<file path="src/rtl/spi_rx_monitor_pkg.sv">
// rtl/spi_rx_monitor_pkg.sv - shared SPI constants and FSM state encoding for spi_rx_monitor
// Contents:
//   SPI_CPOL/SPI_CPHA  SPI mode 0 (idle-low clock, sample on rising edge)
//   DEFAULT_DATA_W     default SPI word width
//   state_t            receive FSM states (ST_IDLE=0, ST_SHIFT=1)
package spi_rx_monitor_pkg;

    localparam int SPI_CPOL       = 0;
    localparam int SPI_CPHA       = 0;
    localparam int DEFAULT_DATA_W = 8;

    typedef enum logic {
        ST_IDLE  = 1'b0,
        ST_SHIFT = 1'b1
    } state_t;

endpackage

</file>
<file path="src/rtl/spi_rx_monitor_sync_fifo.sv">
// rtl/spi_rx_monitor_sync_fifo.sv - single-clock FIFO buffering received SPI words
// Ports:
//   clk, rst_n   clock, asynchronous active-low reset (storage cleared too)
//   wr_en        push request; accepted when not full, or when full with a pop in the same cycle
//   wr_data      word to push
//   rd_en        pop request; ignored when empty
//   rd_data      head word, read combinationally from storage
//   full, empty  occupancy status
module sync_fifo #(
    parameter int DATA_W = 8,
    parameter int DEPTH  = 4
) (
    input  logic              clk,
    input  logic              rst_n,
    input  logic              wr_en,
    input  logic [DATA_W-1:0] wr_data,
    input  logic              rd_en,
    output logic [DATA_W-1:0] rd_data,
    output logic              full,
    output logic              empty
);

    localparam int AW = (DEPTH > 1) ? $clog2(DEPTH) : 1;

    logic [DATA_W-1:0] mem [DEPTH];
    // Extra MSB distinguishes full from empty when the index bits match.
    logic [AW:0]       wr_ptr;
    logic [AW:0]       rd_ptr;
    logic              do_rd;
    logic              do_wr;

    assign empty   = (wr_ptr == rd_ptr);
    assign full    = (wr_ptr[AW] != rd_ptr[AW]) && (wr_ptr[AW-1:0] == rd_ptr[AW-1:0]);
    assign do_rd   = rd_en && !empty;
    // A pop in the same cycle frees the slot, so a full FIFO can still accept.
    assign do_wr   = wr_en && (!full || do_rd);
    assign rd_data = mem[rd_ptr[AW-1:0]];

    always_ff @(posedge clk or negedge rst_n) begin
        if (!rst_n) begin
            wr_ptr <= '0;
            rd_ptr <= '0;
            for (int i = 0; i < DEPTH; i++) begin
                mem[i] <= '0;
            end
        end else begin
            if (do_wr) begin
                mem[wr_ptr[AW-1:0]] <= wr_data;
                wr_ptr              <= wr_ptr + (AW+1)'(1);
            end
            if (do_rd) begin
                rd_ptr <= rd_ptr + (AW+1)'(1);
            end
        end
    end

endmodule

</file>
<file path="src/rtl/spi_rx_monitor.sv">
// rtl/spi_rx_monitor.sv - SPI mode-0 receive monitor: synchronise, deserialise, buffer, report frame status
// Ports:
//   CLK_48MHZ, NSYSRESET   system clock, asynchronous active-low reset
//   SCK, MOSI, FRAME       asynchronous SPI pins from the master (FRAME = master BUSY)
//   RD_EN                  consumer pop, ignored when RX_EMPTY
//   CLR_ERR                clears OVERFLOW and FRAME_ERR; a simultaneous set wins
//   RX_DATA                FIFO head word, valid while !RX_EMPTY
//   RX_EMPTY, RX_FULL      FIFO status
//   WORD_CNT               words completed in the current/last frame, saturating
//   FRAME_DONE             one-cycle pulse when a frame ends
//   FRAME_ERR              sticky: frame ended with a partial word pending
//   OVERFLOW               sticky: a completed word was dropped on a full FIFO
module spi_rx_monitor
    import spi_rx_monitor_pkg::*;
#(
    parameter int DATA_W      = DEFAULT_DATA_W,
    parameter int SYNC_STAGES = 2,
    parameter int FIFO_DEPTH  = 4,
    parameter int CNT_W       = 8
) (
    input  logic              CLK_48MHZ,
    input  logic              NSYSRESET,
    input  logic              SCK,
    input  logic              MOSI,
    input  logic              FRAME,
    input  logic              RD_EN,
    input  logic              CLR_ERR,
    output logic [DATA_W-1:0] RX_DATA,
    output logic              RX_EMPTY,
    output logic              RX_FULL,
    output logic [CNT_W-1:0]  WORD_CNT,
    output logic              FRAME_DONE,
    output logic              FRAME_ERR,
    output logic              OVERFLOW
);

    localparam int BIT_W = (DATA_W > 1) ? $clog2(DATA_W) : 1;

    logic [SYNC_STAGES-1:0] sck_sync;
    logic [SYNC_STAGES-1:0] mosi_sync;
    logic [SYNC_STAGES-1:0] frame_sync;
    // Marks when the synchroniser outputs reflect real pin samples after reset.
    logic [SYNC_STAGES-1:0] prime_sr;
    logic                   sck_d;
    logic                   frame_d;
    logic                   armed;

    logic sck_s, mosi_s, frame_s, primed;
    logic sck_rise, frame_rise, frame_fall;

    state_t            state;
    logic [BIT_W-1:0]  bit_cnt;
    logic [DATA_W-1:0] shift_reg;
    logic [CNT_W-1:0]  word_cnt;
    logic              word_done;
    logic              frame_done;
    logic              frame_err;
    logic              overflow;
    logic              err_set;
    logic              ovf_set;
    logic              fifo_full;

    assign sck_s      = sck_sync[SYNC_STAGES-1];
    assign mosi_s     = mosi_sync[SYNC_STAGES-1];
    assign frame_s    = frame_sync[SYNC_STAGES-1];
    assign primed     = prime_sr[SYNC_STAGES-1];
    assign sck_rise   = sck_s & ~sck_d;
    assign frame_rise = frame_s & ~frame_d;
    assign frame_fall = ~frame_s & frame_d;

    always_ff @(posedge CLK_48MHZ or negedge NSYSRESET) begin
        if (!NSYSRESET) begin
            sck_sync   <= '0;
            mosi_sync  <= '0;
            frame_sync <= '0;
            prime_sr   <= '0;
            sck_d      <= 1'b0;
            frame_d    <= 1'b0;
            armed      <= 1'b0;
        end else begin
            sck_sync   <= {sck_sync[SYNC_STAGES-2:0], SCK};
            mosi_sync  <= {mosi_sync[SYNC_STAGES-2:0], MOSI};
            frame_sync <= {frame_sync[SYNC_STAGES-2:0], FRAME};
            prime_sr   <= {prime_sr[SYNC_STAGES-2:0], 1'b1};
            sck_d      <= sck_s;
            frame_d    <= frame_s;
            // FRAME must be seen low after reset before a rise may start a frame;
            // otherwise a FRAME already high at release would look like a new rise.
            armed      <= armed | (primed & ~frame_s);
        end
    end

    assign err_set = (state == ST_SHIFT) && frame_fall && (bit_cnt != '0);
    // With a full FIFO, RD_EN implies a real pop, so the push is accepted.
    assign ovf_set = word_done && fifo_full && !RD_EN;

    always_ff @(posedge CLK_48MHZ or negedge NSYSRESET) begin
        if (!NSYSRESET) begin
            state      <= ST_IDLE;
            bit_cnt    <= '0;
            shift_reg  <= '0;
            word_cnt   <= '0;
            word_done  <= 1'b0;
            frame_done <= 1'b0;
            frame_err  <= 1'b0;
            overflow   <= 1'b0;
        end else begin
            word_done  <= 1'b0;
            frame_done <= 1'b0;
            frame_err  <= err_set | (frame_err & ~CLR_ERR);
            overflow   <= ovf_set | (overflow & ~CLR_ERR);
            // Count in the push cycle so WORD_CNT and FIFO occupancy move together.
            if (word_done && (word_cnt != {CNT_W{1'b1}})) begin
                word_cnt <= word_cnt + CNT_W'(1);
            end
            case (state)
                ST_IDLE: begin
                    if (frame_rise && armed) begin
                        state     <= ST_SHIFT;
                        bit_cnt   <= '0;
                        shift_reg <= '0;
                        word_cnt  <= '0;
                    end
                end
                ST_SHIFT: begin
                    // Frame end takes priority over a coincident SCK rise.
                    if (frame_fall) begin
                        frame_done <= 1'b1;
                        bit_cnt    <= '0;
                        state      <= ST_IDLE;
                    end else if (sck_rise) begin
                        shift_reg <= {shift_reg[DATA_W-2:0], mosi_s};
                        if (bit_cnt == BIT_W'(DATA_W-1)) begin
                            bit_cnt   <= '0;
                            word_done <= 1'b1;
                        end else begin
                            bit_cnt <= bit_cnt + BIT_W'(1);
                        end
                    end
                end
                default: state <= ST_IDLE;
            endcase
        end
    end

    sync_fifo #(
        .DATA_W (DATA_W),
        .DEPTH  (FIFO_DEPTH)
    ) u_fifo (
        .clk     (CLK_48MHZ),
        .rst_n   (NSYSRESET),
        .wr_en   (word_done),
        .wr_data (shift_reg),
        .rd_en   (RD_EN),
        .rd_data (RX_DATA),
        .full    (fifo_full),
        .empty   (RX_EMPTY)
    );

    assign RX_FULL    = fifo_full;
    assign WORD_CNT   = word_cnt;
    assign FRAME_DONE = frame_done;
    assign FRAME_ERR  = frame_err;
    assign OVERFLOW   = overflow;

endmodule

</file>
<file path="config.mk">
export PLATFORM = ihp-sg13g2
export DESIGN_NAME = spi_rx_monitor
export DESIGN_NICKNAME = d
export VERILOG_FILES = /design/src/rtl/spi_rx_monitor_pkg.sv /design/src/rtl/spi_rx_monitor_sync_fifo.sv /design/src/rtl/spi_rx_monitor.sv
export SDC_FILE = /design/constraint.sdc
export NUM_CORES = 1
export LEC_CHECK = 0
export BUFFER_PORTS_ARGS = -buffer_cell sg13g2_buf_2
export CAP_MARGIN = 25
export CORE_MARGIN = 18
export CORE_UTILIZATION = 58
export DETAILED_ROUTE_END_ITERATION = 8
export GPL_TIMING_DRIVEN = 0
export PLACE_DENSITY = 0.81
export REMOVE_ABC_BUFFERS = 1
export SLEW_MARGIN = 20
export SYNTH_ARGS = -nofsm -noshare
export SYNTH_HDL_FRONTEND = slang
export SYNTH_SLANG_ARGS = --single-unit
</file>
<file path="constraint.sdc">
create_clock -name CLK_48MHZ -period 2.3 [get_ports CLK_48MHZ]
set_input_delay 0.46 -clock CLK_48MHZ [delete_from_list [all_inputs] [get_ports CLK_48MHZ]]
set_output_delay 0.46 -clock CLK_48MHZ [all_outputs]
set_load 0.1 [all_outputs]
</file>
==> results by stage, run 1 <==
STA:
- Across the routed clock network, the largest skew measured is 0.00792 ns.
- The share of the cycle needed by the critical path after routing is 82.5%.
- Setup repair after global routing left no endpoint under its margin.
- For the final routed database, the setup TNS stands at 0 ns.
- The number of setup violations in the final report is 0.
- The time the final worst path needs with I/O delays and setup is around 1.9 ns.
- The max-fanout violation count is 1.
- The worst-margin pin slew is 0.635 ns.
- The headroom to the max-slew limit is 74.7%.
- The number of failing hold endpoints at the final stage is 0.
- Once routing completed, OpenROAD measured the worst setup slack at 0.403 ns.
- The final-report max-slew violation count was 0.
- The highest achievable clock rate is 0.527 GHz.

Critical path:
- The cell with the largest stage delay on the worst path is sg13g2_buf_1.
- Data on the critical path is required at its endpoint by 1.84 ns.
- The end point of the critical path is RX_EMPTY.
- The startpoint type of the worst setup path is a register.
- The biggest cell delay along the critical path is 0.29 ns.
- The minimum setup slack among reg-to-reg paths is 0.53 ns.
- The data arrival time of the critical path is 1.44 ns.
- Along the worst path, the maximum fanout reaches 8.
- The critical path contains buffers and inverters numbering 3 combined.
- The worst setup path is captured at an output port.
- The startpoint identified for the worst register-to-register timing path is u_fifo.rd_ptr[0].
- Walking the worst path, the cells encountered are buf_1, xnor2_1, nand3_1, inv_1, buf_2.
- The worst register-to-register path ends at u_fifo.mem[17].
- The critical path class is register to output port.
- The origin of the worst setup path is u_fifo.rd_ptr[0].
- The top cell family by delay on the critical path is buffers and inverters.
- The critical path depth in cells is 5.
- The number of cells on the worst reg-to-reg path is 6.

Clock tree:
- The cell chosen for the clock root is sg13g2_buf_4.
- Once the clock tree was built, the resizer swapped 0 gates to a different size.
- The hold-fix buffer count after cts is 0.
- After clock tree synthesis, the clock-pin slew on the worst setup and hold paths is 0.03 ns.
- CTS saw 73 sinks.
- TritonCTS built the clock tree.
- The number of buffers inserted by post-CTS setup repair is 0.
- The clock reaches the later pin of the worst-skew pair after ~0.33 ns.
- Buffers inserted during clock tree synthesis total 17.
- The longest clock path from root to sink contains 2 buffers.
- The number of levels in the clock H-tree is 4.

Place:
- The number of placed instances, taps included, is 282.
- In this run the tool buffered the top-level ports with 27 buffer cells.
- Prior to clock tree synthesis, the placed netlist has a worst setup slack of 0.507 ns.
- At the end of routability-driven placement, the weighted congestion stood at just under 0.5.
- Summed over all nets, the half-perimeter wirelength after detailed placement is 5890 µm.

Min path:
- The beginning of the worst hold path is frame_sync[0].
- The type of the worst min-delay path is register to register.

Power:
- The cell area power density is 491 nW/µm².
- The power after layout is 3.18 mW.
- IR analysis of the VDD net gives a maximum drop of between 0.003 and 0.004 V.
- In this run the static leakage power is ~250 nW.

Global routing:
- The first global-routing pass estimated between 10000 and 15000 µm of wire.
- The maximum number of pins on one net before global-route repair is 17.
- The initial antenna violation count is 0.
- Across every metal layer, demand over resource in global routing totals between 6 and 7%.
- The via count of the first global-routing pass came to roughly 2100.
- After global routing the overflow that remains totals 0.

Drt:
- The number of vias per cell after detailed routing is 6.39.
- Dividing the detail-routed wire length by the instance count gives 27.0 µm.
- The final route contains 1956 vias.
- The first detailed-routing pass ran for 4 iterations.
- After detailed routing, the total wire length is 8260 µm.
- The remaining design rule violation count is 0.
- Once detail routing completed, the nets flagged for antenna violations numbered 0.
- The number of design-rule violations left by the first detailed-router iteration is 191.

Synth:
- The most used flip-flop cell after synthesis is sg13g2_dfrbpq_1.
- In this run the mean area of a mapped cell was roughly 24 µm².
- The unique cell type count in the Yosys netlist is 29.
- The mapped netlist covers 5740 µm².
- Counting flops and latches in the post-synthesis netlist gives 73.
- The number of synthesis warnings is 1.
- The fraction of the yosys area taken by sequential cells is 62.3%.
- The cell count after synthesis came out at 240.

Cells and area:
- Of the cells placed in the final design, the portion with a size suffix greater than 1 is between 10% and 20%.
- The storage element area is 3580 µm².
- The multi-input combinational cell area is 1950 µm².
- The register with the most flip-flops in the layout has 32 of them.
- The diode insertion count for antenna repair is 0.
- The area growth from synthesis to final layout is 12.7%.
- The final net count is 308.
- The post-route core utilization is 66.6%.
- The filler cells instantiated in the layout total 422.
- Excluding fillers, the count of instances in the completed layout stands at 306.

Die:
- The initial utilization of the core area, before any placement, comes to 59.1%.
- The area of the core region is 9720 µm².
- The flow inserted 0 tap cells.
- The floorplan step set the die width to 135 µm.
- The die boundary height is 135 µm.
- The I/O pin total is 28.
- The area enclosed by the die boundary is 18400 µm².
- The standard-cell row count is 26.

Job:
- Across the run, the number of max-cap violations was 0.

Run status:
- The flow ran to the end, but the final reports show violations.
- The final reports fail on max-fanout violations.
==> worst min-delay path by stage <==
stage	end	slack (ns)	cells past startpoint
floorplan	frame_sync[1]	0.18	0
CTS	sck_sync[1]	0.20	0
detailed placement	frame_sync[1]	0.19	0
global route	frame_sync[0]	0.19	1
global placement	sck_sync[1]	0.18	0
finish	frame_sync[1]	0.19	0
==> metrics by stage <==
step	hold WS, ns	cell area (µm²)
floorplan	0.184	5630
global placement	0.184	5870
detailed placement	0.187	6040
CTS	0.196	6470
global route	0.188	6470
finish	0.195	6470
==> per-layer routing <==
layer / vias up / track usage, % / wire length [µm]
Metal2: 888 / 17.8 / 4430
Metal3: 27 / 10.5 / 3600
Metal1: 1041 / - / -
Metal5: - / 0 / 0
Metal4: 0 / 0.104 / 230
==> where the power goes <==
group	internal, mW	total (mW)	switching [mW]
Combinational	0.232	0.475	0.243
Clock	0.532	0.861	0.329
Sequential	1.80	1.84	0.0390
==> final cells by class <==
cell class	count	share of cell area [%]
sequential	73	55.3
tie	1	0.112
inverter	17	1.43
timing repair buffer	50	6.37
clock inverter	7	0.589
clock buffer	17	6.06
multi-input combinational	141	30.2
==> kinds of logic after synthesis <==
kind of cell / synth area share (%)
AND/OR/NAND/NOR: 10.7
XOR/XNOR: 2.78
multiplexers: 16.1
other: 0.126
buffers and inverters: 3.60
AO/OA/AOI/OAI: 4.39
flip-flops: 62.3
==> worst reg2reg max path, stage by stage, from the launching register on <==
cell,delay (ns)
sg13g2_dfrbpq_1,0.18
sg13g2_buf_1,0.30
sg13g2_xor2_1,0.19
sg13g2_nor4_2,0.34
sg13g2_or3_1,0.19
sg13g2_buf_1,0.24
sg13g2_mux2_1,0.22
==> Yosys cell counts, drive strengths merged, types with 2 or more instances <==
cell     n  area, µm²
nand3   12        109
nand4    5       54.4
mux4     8        305
nand2    7       50.8
nor4     3       65.3
xor2     6       87.1
inv     17       92.5
a21oi    5       45.4
xnor2    5       72.6
o21ai   16        145
and2     2       18.1
mux2    34        617
and4     3       43.5
nor3     6       61.7
nand2b   3       27.2
nor2    12       87.1
nor2b    4       36.3
buf      8        114
dfrbpq  73       3580
or4      2       29.0
a21o     4       50.8
==> cell usage in the layout, fill, tap and decap left out, drive strengths merged, types with 3 or more instances in the layout <==
master / netlist / layout
nand2b: 3 / 3
mux4: 8 / 8
nand4: 5 / 5
o21ai: 16 / 16
inv: 17 / 24
nor2b: 4 / 4
mux2: 34 / 34
a21o: 4 / 4
and4: 3 / 3
buf: 8 / 67
nor2: 12 / 12
nand3: 12 / 12
nand2: 7 / 7
nor3: 6 / 6
nor4: 3 / 3
a21oi: 5 / 5
dfrbpq: 73 / 73
xnor2: 5 / 5
xor2: 6 / 6
(Power assumes the default switching activity.)
==> run 2, diff against run 1 <==
CORE_UTILIZATION = 52   (was 58)
PLACE_DENSITY = 0.77   (was 0.81)
clock period = 1.5 ns   (was 2.3 ns; I/O delays follow)
==> results by stage, run 2 (synthesis gave the netlist of run 1 again) <==
Run status:
- The flow ran to the end, but the final reports show violations.
- The checks that failed: max-fanout violations.

Global routing:
- The maximum number of pins on one net before global-route repair is 17 (unchanged).
- The busiest layer in global routing is Metal2.
- The total routing resource utilization after global routing is 6.37% (-0.51 points).
- The routing usage on Metal2 is 16.7% (-1.1 points).
- The via count of the first global-routing pass is 2123 (+0.47%).
- The total global routing overflow is 0 (unchanged).
- The first-pass GRT wire length is 13700 µm (-0.36%).
- The initial antenna violation count is 0 (unchanged).
- The Metal4 capacity usage during global routing is 0% (-0.10 points).
- The global routing usage on Metal3 is 9.65% (-0.85 points).

Power:
- The power after layout is 4.98 mW (+57%).
- The cell area power density is 747 nW/µm² (+52%).
- The peak supply drop is 0.00887 V (+190%).
- The static leakage power is 299 nW (+20%).

Drt:
- The remaining antenna violation count is 0 (unchanged).
- The total wire length is 8460 µm (+2.4%).
- The average routed wire per standard cell came to 27.0 µm (about the same).
- The remaining design rule violation count is 0 (unchanged).
- The length of the first detailed-routing pass in iterations is 4 (unchanged).
- The via count is 2035 (+4.0%).
- The number of vias per cell after detailed routing is 6.50 (+1.7%).
- The number of design-rule violations left by the first detailed-router iteration is 104 (-46%).

Cells and area:
- The flip-flop count of the largest register after layout is 32 (unchanged).
- The library cell used most frequently in the layout, excluding fill and tap cells, is sg13g2_dfrbpq_1.
- The final non-filler cell area is 6660 µm² (+3.0%).
- The diode insertion count for antenna repair was 0 (unchanged).
- The fraction of final layout cells sized beyond drive strength 1 is 18.8% (+3.2 points).
- In the layout the commonest cells are 70 x sg13g2_dfrbpq_1, 34 x sg13g2_mux2_1, 24 x sg13g2_inv_1.
- Relative to the synthesized area, the layout overhead comes to 16.1%.
- The final net count came to 315 (+2.3%).

STA:
- The worst-margin pin slew is 0.236 ns (-0.398 ns).
- The time the final worst path needs with I/O delays and setup is ~1.4 ns.
- The headroom to the max-slew limit is 90.6% (+16 points).
- The number of setup violations in the final report is 0 (unchanged).
- The final-report max-slew violation count was 0 (unchanged).
- Timing would allow up to 0.719 GHz.
- The final clock skew is 0.00267 ns (-0.00525 ns).
- Setup repair after global routing left no endpoint under its margin.
- The final critical path takes up between 90% and 100% of the cycle.
- The max-fanout violation count is 1 (unchanged).
- The summed negative setup slack over all endpoints is 0 ns (unchanged).
- The final-layout worst hold slack is 0.0532 ns (-0.141 ns).
- The number of failing hold endpoints at the final stage is 0 (unchanged).

Clock tree:
- The sink count of the clock tree is 73 (unchanged).
- The cell chosen for the clock root is sg13g2_buf_4.
- The number of buffers created by CTS is 17 (unchanged).
- The TritonCTS clock tree is done.
- The hold-fix buffer count after cts is 0 (unchanged).
- The clock-pin slew reported for the worst setup and hold paths after clock tree synthesis is 0.03 ns (about the same).
- The worst-case clock buffer depth is 2 (unchanged).
- The number of levels in the clock H-tree is 4 (unchanged).
- The source-to-sink clock delay at the later pin of the worst-skew pair is 0.33 ns (about the same).

Critical path:
- The worst setup path is captured at an output port.
- The worst setup path is launched from a register.
- Tracing the worst setup path back leads to its startpoint at u_fifo.rd_ptr[0].
- The end point of the critical path is RX_EMPTY.
- The data arrival time of the critical path is 1.09 ns (-0.35 ns).
- The critical path class is register to output port.
- The data required time at the worst endpoint is 1.20 ns (-0.64 ns).
- In this run the critical register-to-register path is captured at u_fifo.mem[0].
- The worst register-to-register path begins at u_fifo.rd_ptr[0].
- The minimum setup slack among reg-to-reg paths came to 0.16 ns (-0.37 ns).
- The count of cells along the worst register-to-register path is 7 (+1).
- The worst-path maximum fanout is 8 (unchanged).

Place:
- The placer congestion estimate was 0.471 (-2.8%).
- The count of input and output buffers was 27 (unchanged).
- The detailed placer's ending HPWL is 5950 µm (+1.1%).
- The placed cell area came to 6030 µm² (-0.12%).

Job:
- The max-cap check violation count came to 0 (unchanged).

Die:
- The initial core utilization was 53.8% (-5.3 points).
- The total number of tap cells is 0 (unchanged).
- The area of the core region is 10700 µm² (+9.9%).
- The area enclosed by the die boundary is 19900 µm² (+8.4%).
- The standard-cell row count is 27 (+3.8%).
- The horizontal extent of the die is 141 µm (+4.1%).
- The die boundary height came to 141 µm (+4.1%).
- The I/O pin total is 28 (unchanged).

Min path:
- The min-delay analysis places its worst path in the category input pin to register.
-- run 2: what timing repair did --
item,4_1_cts,5_1_grt
pin swaps,3,2
setup buffers,5,3
gates resized for setup,9,14
setup endpoints to repair,42,21
-- run 2: how the worst min path moves through the flow --
| stage | start | endpoint | slack, ns | cells past startpoint |
|---|---|---|---|---|
| after floorplan | frame_sync[0] | frame_sync[1] | 0.18 | 0 |
| after global placement | prime_sr[0] | prime_sr[1] | 0.18 | 0 |
| after detailed placement | prime_sr[0] | prime_sr[1] | 0.18 | 0 |
| after CTS | SCK | sck_sync[0] | 0.04 | 1 |
| after global routing | SCK | sck_sync[0] | 0.02 | 1 |
| final | SCK | sck_sync[0] | 0.05 | 1 |
-- run 2: critical path: stages, from the launching register on --
cell and delay (ns):
sg13g2_dfrbpq_2 0.20, sg13g2_buf_8 0.10, sg13g2_xnor2_1 0.11, sg13g2_nand3_1 0.15, sg13g2_inv_1 0.08, sg13g2_buf_8 0.12
-- run 2: area by class of cell --
type,instances,area (µm²)
Clock buffer,17,392
Clock inverter,7,38.1
Fill cell,497,4020
Inverter,17,92.5
Multi-Input combinational cell,141,1960
Sequential cell,73,3580
Tie cell,1,7.26
Timing Repair Buffer,57,595
-- run 2: per-layer routing --
layer	wire length, µm	part of all wire (%)
Metal3	3630	43
Metal5	4	0.047
Metal4	109	1.3
Metal2	4710	56
-- run 2: power by group --
| part | total (mW) | switching, mW | internal, mW |
|---|---|---|---|
| combinational | 0.811 | 0.376 | 0.435 |
| sequential | 2.85 | 0.0736 | 2.77 |
| clock | 1.32 | 0.504 | 0.817 |
-- run 2: metrics by stage --
| stage | utilization (%) | setup slack [ns] | instances |
|---|---|---|---|
| final | 62.4 | 0.108 | 313 |
| after global routing | 62.4 | 0.0182 | 313 |
| after CTS | 61.4 | 0.00721 | 310 |
| after detailed placement | 56.5 | -0.241 | 281 |
| after global placement | 55.0 | -0.548 | 259 |
| after floorplan | - | -0.133 | 232 |
==> run 3, diff against run 2 <==
CORE_UTILIZATION = 25   (was 52)
PLACE_DENSITY = not set   (was 0.77)
==> results by stage, run 3 (synthesis gave the netlist of run 1 again) <==
Power:
- The total net switching power is 1.11 mW (+17%).
- The peak supply drop was 0.0105 V (+19%).
- The cell internal power dissipation was 4.79 mW (+19%).
- The sequential power share is 48.1% (-9.1 points).
- The clock power share is 38.3% (+12 points).
- The static leakage power was 1010 nW (+240%).
- The switching fraction of total power was 18.8% (-0.31 points).
- The cell area power density is 846 nW/µm² (+13%).
- The combinational power share is 13.6% (-2.7 points).

Place:
- The count of input and output buffers is 27 (unchanged).
- The placer congestion estimate is 0.498 (+5.9%).
- The detailed placer's ending HPWL is 6760 µm (+14%).
- The placed cell area came to 6030 µm² (unchanged).

Clock tree:
- The worst-case clock buffer depth is 2 (unchanged).
- The source-to-sink clock delay at the later pin of the worst-skew pair is 0.29 ns (-0.04 ns).
- The number of buffers created by CTS is 17 (unchanged).
- The sink count of the clock tree was 73 (unchanged).
- TritonCTS built the clock tree.
- The cell chosen for the clock root is sg13g2_buf_8.
- The clock-pin slew reported for the worst setup and hold paths after clock tree synthesis is 0.03 ns (about the same).
- The number of levels in the clock H-tree came to 4 (unchanged).

STA:
- The max-fanout violation count is 1 (unchanged).
- The final-report max-slew violation count was 0 (unchanged).
- The time the final worst path needs with I/O delays and setup is 1.41 ns (+0.0152 ns).
- The highest achievable clock rate is 0.711 GHz (-1.1%).
- The summed negative setup slack over all endpoints is 0 ns (unchanged).
- The worst-margin pin slew is 0.239 ns (+0.00299 ns).
- The number of setup violations in the final report is 0 (unchanged).
- The final clock skew came to 0.00760 ns (+0.00493 ns).
- The headroom to the max-slew limit came to 90.5% (-0.12 points).
- The number of failing hold endpoints at the final stage was 0 (unchanged).
- Setup repair after global routing left no endpoint under its margin.
- The share of the cycle needed by the critical path after routing is 93.8% (+1.0 points).

Critical path:
- The critical path goes through buf_4, mux4_1, buf_2.
- The slowest stage of the critical path belongs to the cell sg13g2_mux4_1.
- The data arrival time of the critical path was 1.11 ns (+0.02 ns).
- The data required time at the worst endpoint is 1.20 ns (about the same).
- The count of cells along the worst register-to-register path is 7 (unchanged).
- The critical path class is register to output port.
- The worst-path maximum fanout is 5 (-3).
- The worst setup path is captured at an output port.
- The startpoint type of the worst setup path is a register.
- The biggest cell delay along the critical path is 0.24 ns (+0.04 ns).

Run status:
- The final reports fail on max-fanout violations.
- The flow ran to the end, but the final reports show violations.

Global routing:
- The via count of the first global-routing pass is 2226 (+4.9%).
- The maximum number of pins on one net before global-route repair came to 17 (unchanged).
- The total global routing overflow came to 0 (unchanged).
- The first-pass GRT wire length is 14800 µm (+8.1%).
- The total routing resource utilization after global routing is 3.70% (-2.7 points).
- The initial antenna violation count is 0 (unchanged).

Drt:
- The length of the first detailed-routing pass in iterations is 4 (unchanged).
- The total wire length is 9430 µm (+11%).
- The remaining design rule violation count is 0 (unchanged).
- The number of vias per cell after detailed routing is 6.56 (+0.91%).
- The remaining antenna violation count is 0 (unchanged).
- The average routed wire per standard cell came to 30.2 µm (+12%).
- The number of design-rule violations left by the first detailed-router iteration is 90 (-13%).
- The via count is 2047 (+0.59%).

Die:
- The area enclosed by the die boundary came to 35200 µm² (+77%).
- The standard-cell row count is 39 (+44%).
- The I/O pin total is 28 (unchanged).
- The total number of tap cells came to 0 (unchanged).
- The horizontal extent of the die came to 188 µm (+33%).
- The area of the core region is 22300 µm² (+110%).
- The die boundary height is 188 µm (+33%).
- The initial core utilization was 25.8% (-28 points).

Cells and area:
- The final net count is 314 (-0.32%).
- The library cells used most frequently in the layout, excluding fill and tap cells, are 73 x sg13g2_dfrbpq_1, 34 x sg13g2_mux2_1, 26 x sg13g2_buf_2.
- The final non-filler cell area is 6980 µm² (+4.7%).
- The flip-flop count of the largest register after layout is 32 (unchanged).
- The diode insertion count for antenna repair is 0 (unchanged).
- The area growth from synthesis to layout is 21.6%.
- The fraction of final layout cells sized beyond drive strength 1 is 18.9% (+0.060 points).
- The library cell used most frequently in the layout, excluding fill and tap cells, is sg13g2_dfrbpq_1.

Min path:
- The number of instances on the worst hold path is 1 (unchanged).
- The min-delay analysis places its worst path in the category input pin to register.

Job:
- The max-cap check violation count came to 0 (unchanged).
[run 3: cell types whose count changed in the layout (fill, tap and decap cells not counted)]
cell | before | now
sg13g2_nor2_2 | 0 | 1
sg13g2_buf_8 | 22 | 4
sg13g2_dfrbpq_2 | 3 | 0
sg13g2_dfrbpq_1 | 70 | 73
sg13g2_buf_16 | 0 | 16
sg13g2_buf_2 | 22 | 26
sg13g2_nor2_1 | 12 | 11
sg13g2_buf_1 | 23 | 20
[run 3: power by group through the flow]
stage	sequential [mW]	clock, mW	combinational, mW
global placement	2.96	0	0.589
floorplan	2.94	0	0.473
global route	2.85	2.37	0.854
finish	2.84	2.26	0.804
CTS	2.83	2.28	0.763
detailed placement	2.86	0	0.738
[run 3: timing repair]
item | 4_1_cts | 5_1_grt
setup buffers | 5 | 2
endpoints found under the setup margin | 42 | 22
pin swaps | 3 | 3
cloned | 0 | 0
hold buffers | 0 | 0
gates resized for setup | 8 | 9
[run 3: per-stage QoR]
stage / hold WS, ns / utilization (%) / total power, mW / setup WS, ns / cells
after global placement: 0.184 / 26.3 / 3.55 / -0.600 / 259
after detailed placement: 0.184 / 27.1 / 3.59 / -0.286 / 281
after global routing: 0.0851 / 31.3 / 6.07 / 0.00752 / 312
after floorplan: 0.184 / - / 3.42 / -0.133 / 232
final: 0.0976 / 31.3 / 5.90 / 0.0931 / 312
after CTS: 0.0845 / 31.0 / 5.88 / 0.00632 / 310
[run 3: path summary, 6_finish.rpt]
path	to	slack, ns	from
setup / recovery	RX_DATA[1]	0.09	u_fifo.rd_ptr[0]
hold / removal	sck_sync[0]	0.1	SCK
setup reg to reg	u_fifo.mem[4]	0.13	u_fifo.rd_ptr[1]
hold reg to reg	frame_sync[1]	0.19	frame_sync[0]
max in group asynchronous	frame_d	0.47	NSYSRESET
min in group asynchronous	word_done	0.50	NSYSRESET
[run 3: area by class of cell]
type / instances / area [µm²]
Inverter: 17 / 92.5
Timing Repair Buffer: 56 / 553
Clock buffer: 17 / 749
Fill cell: 1404 / 15300
Tie cell: 1 / 7.26
Sequential cell: 73 / 3580
Clock inverter: 7 / 38.1
Multi-Input combinational cell: 141 / 1960
[run 3: critical path, delay by kind of cell (launching register included)]
kind	cells	cell delay, ns
buf+inv	2	0.36
flops	1	0.21
mux	1	0.24
[run 3: routing by layer]
layer	track usage, %	up-vias	wire [µm]
Metal3	5.97	21	4170
Metal1	-	1059	-
Metal2	9.15	967	5210
Metal5	0	-	0
Metal4	0.0377	0	58
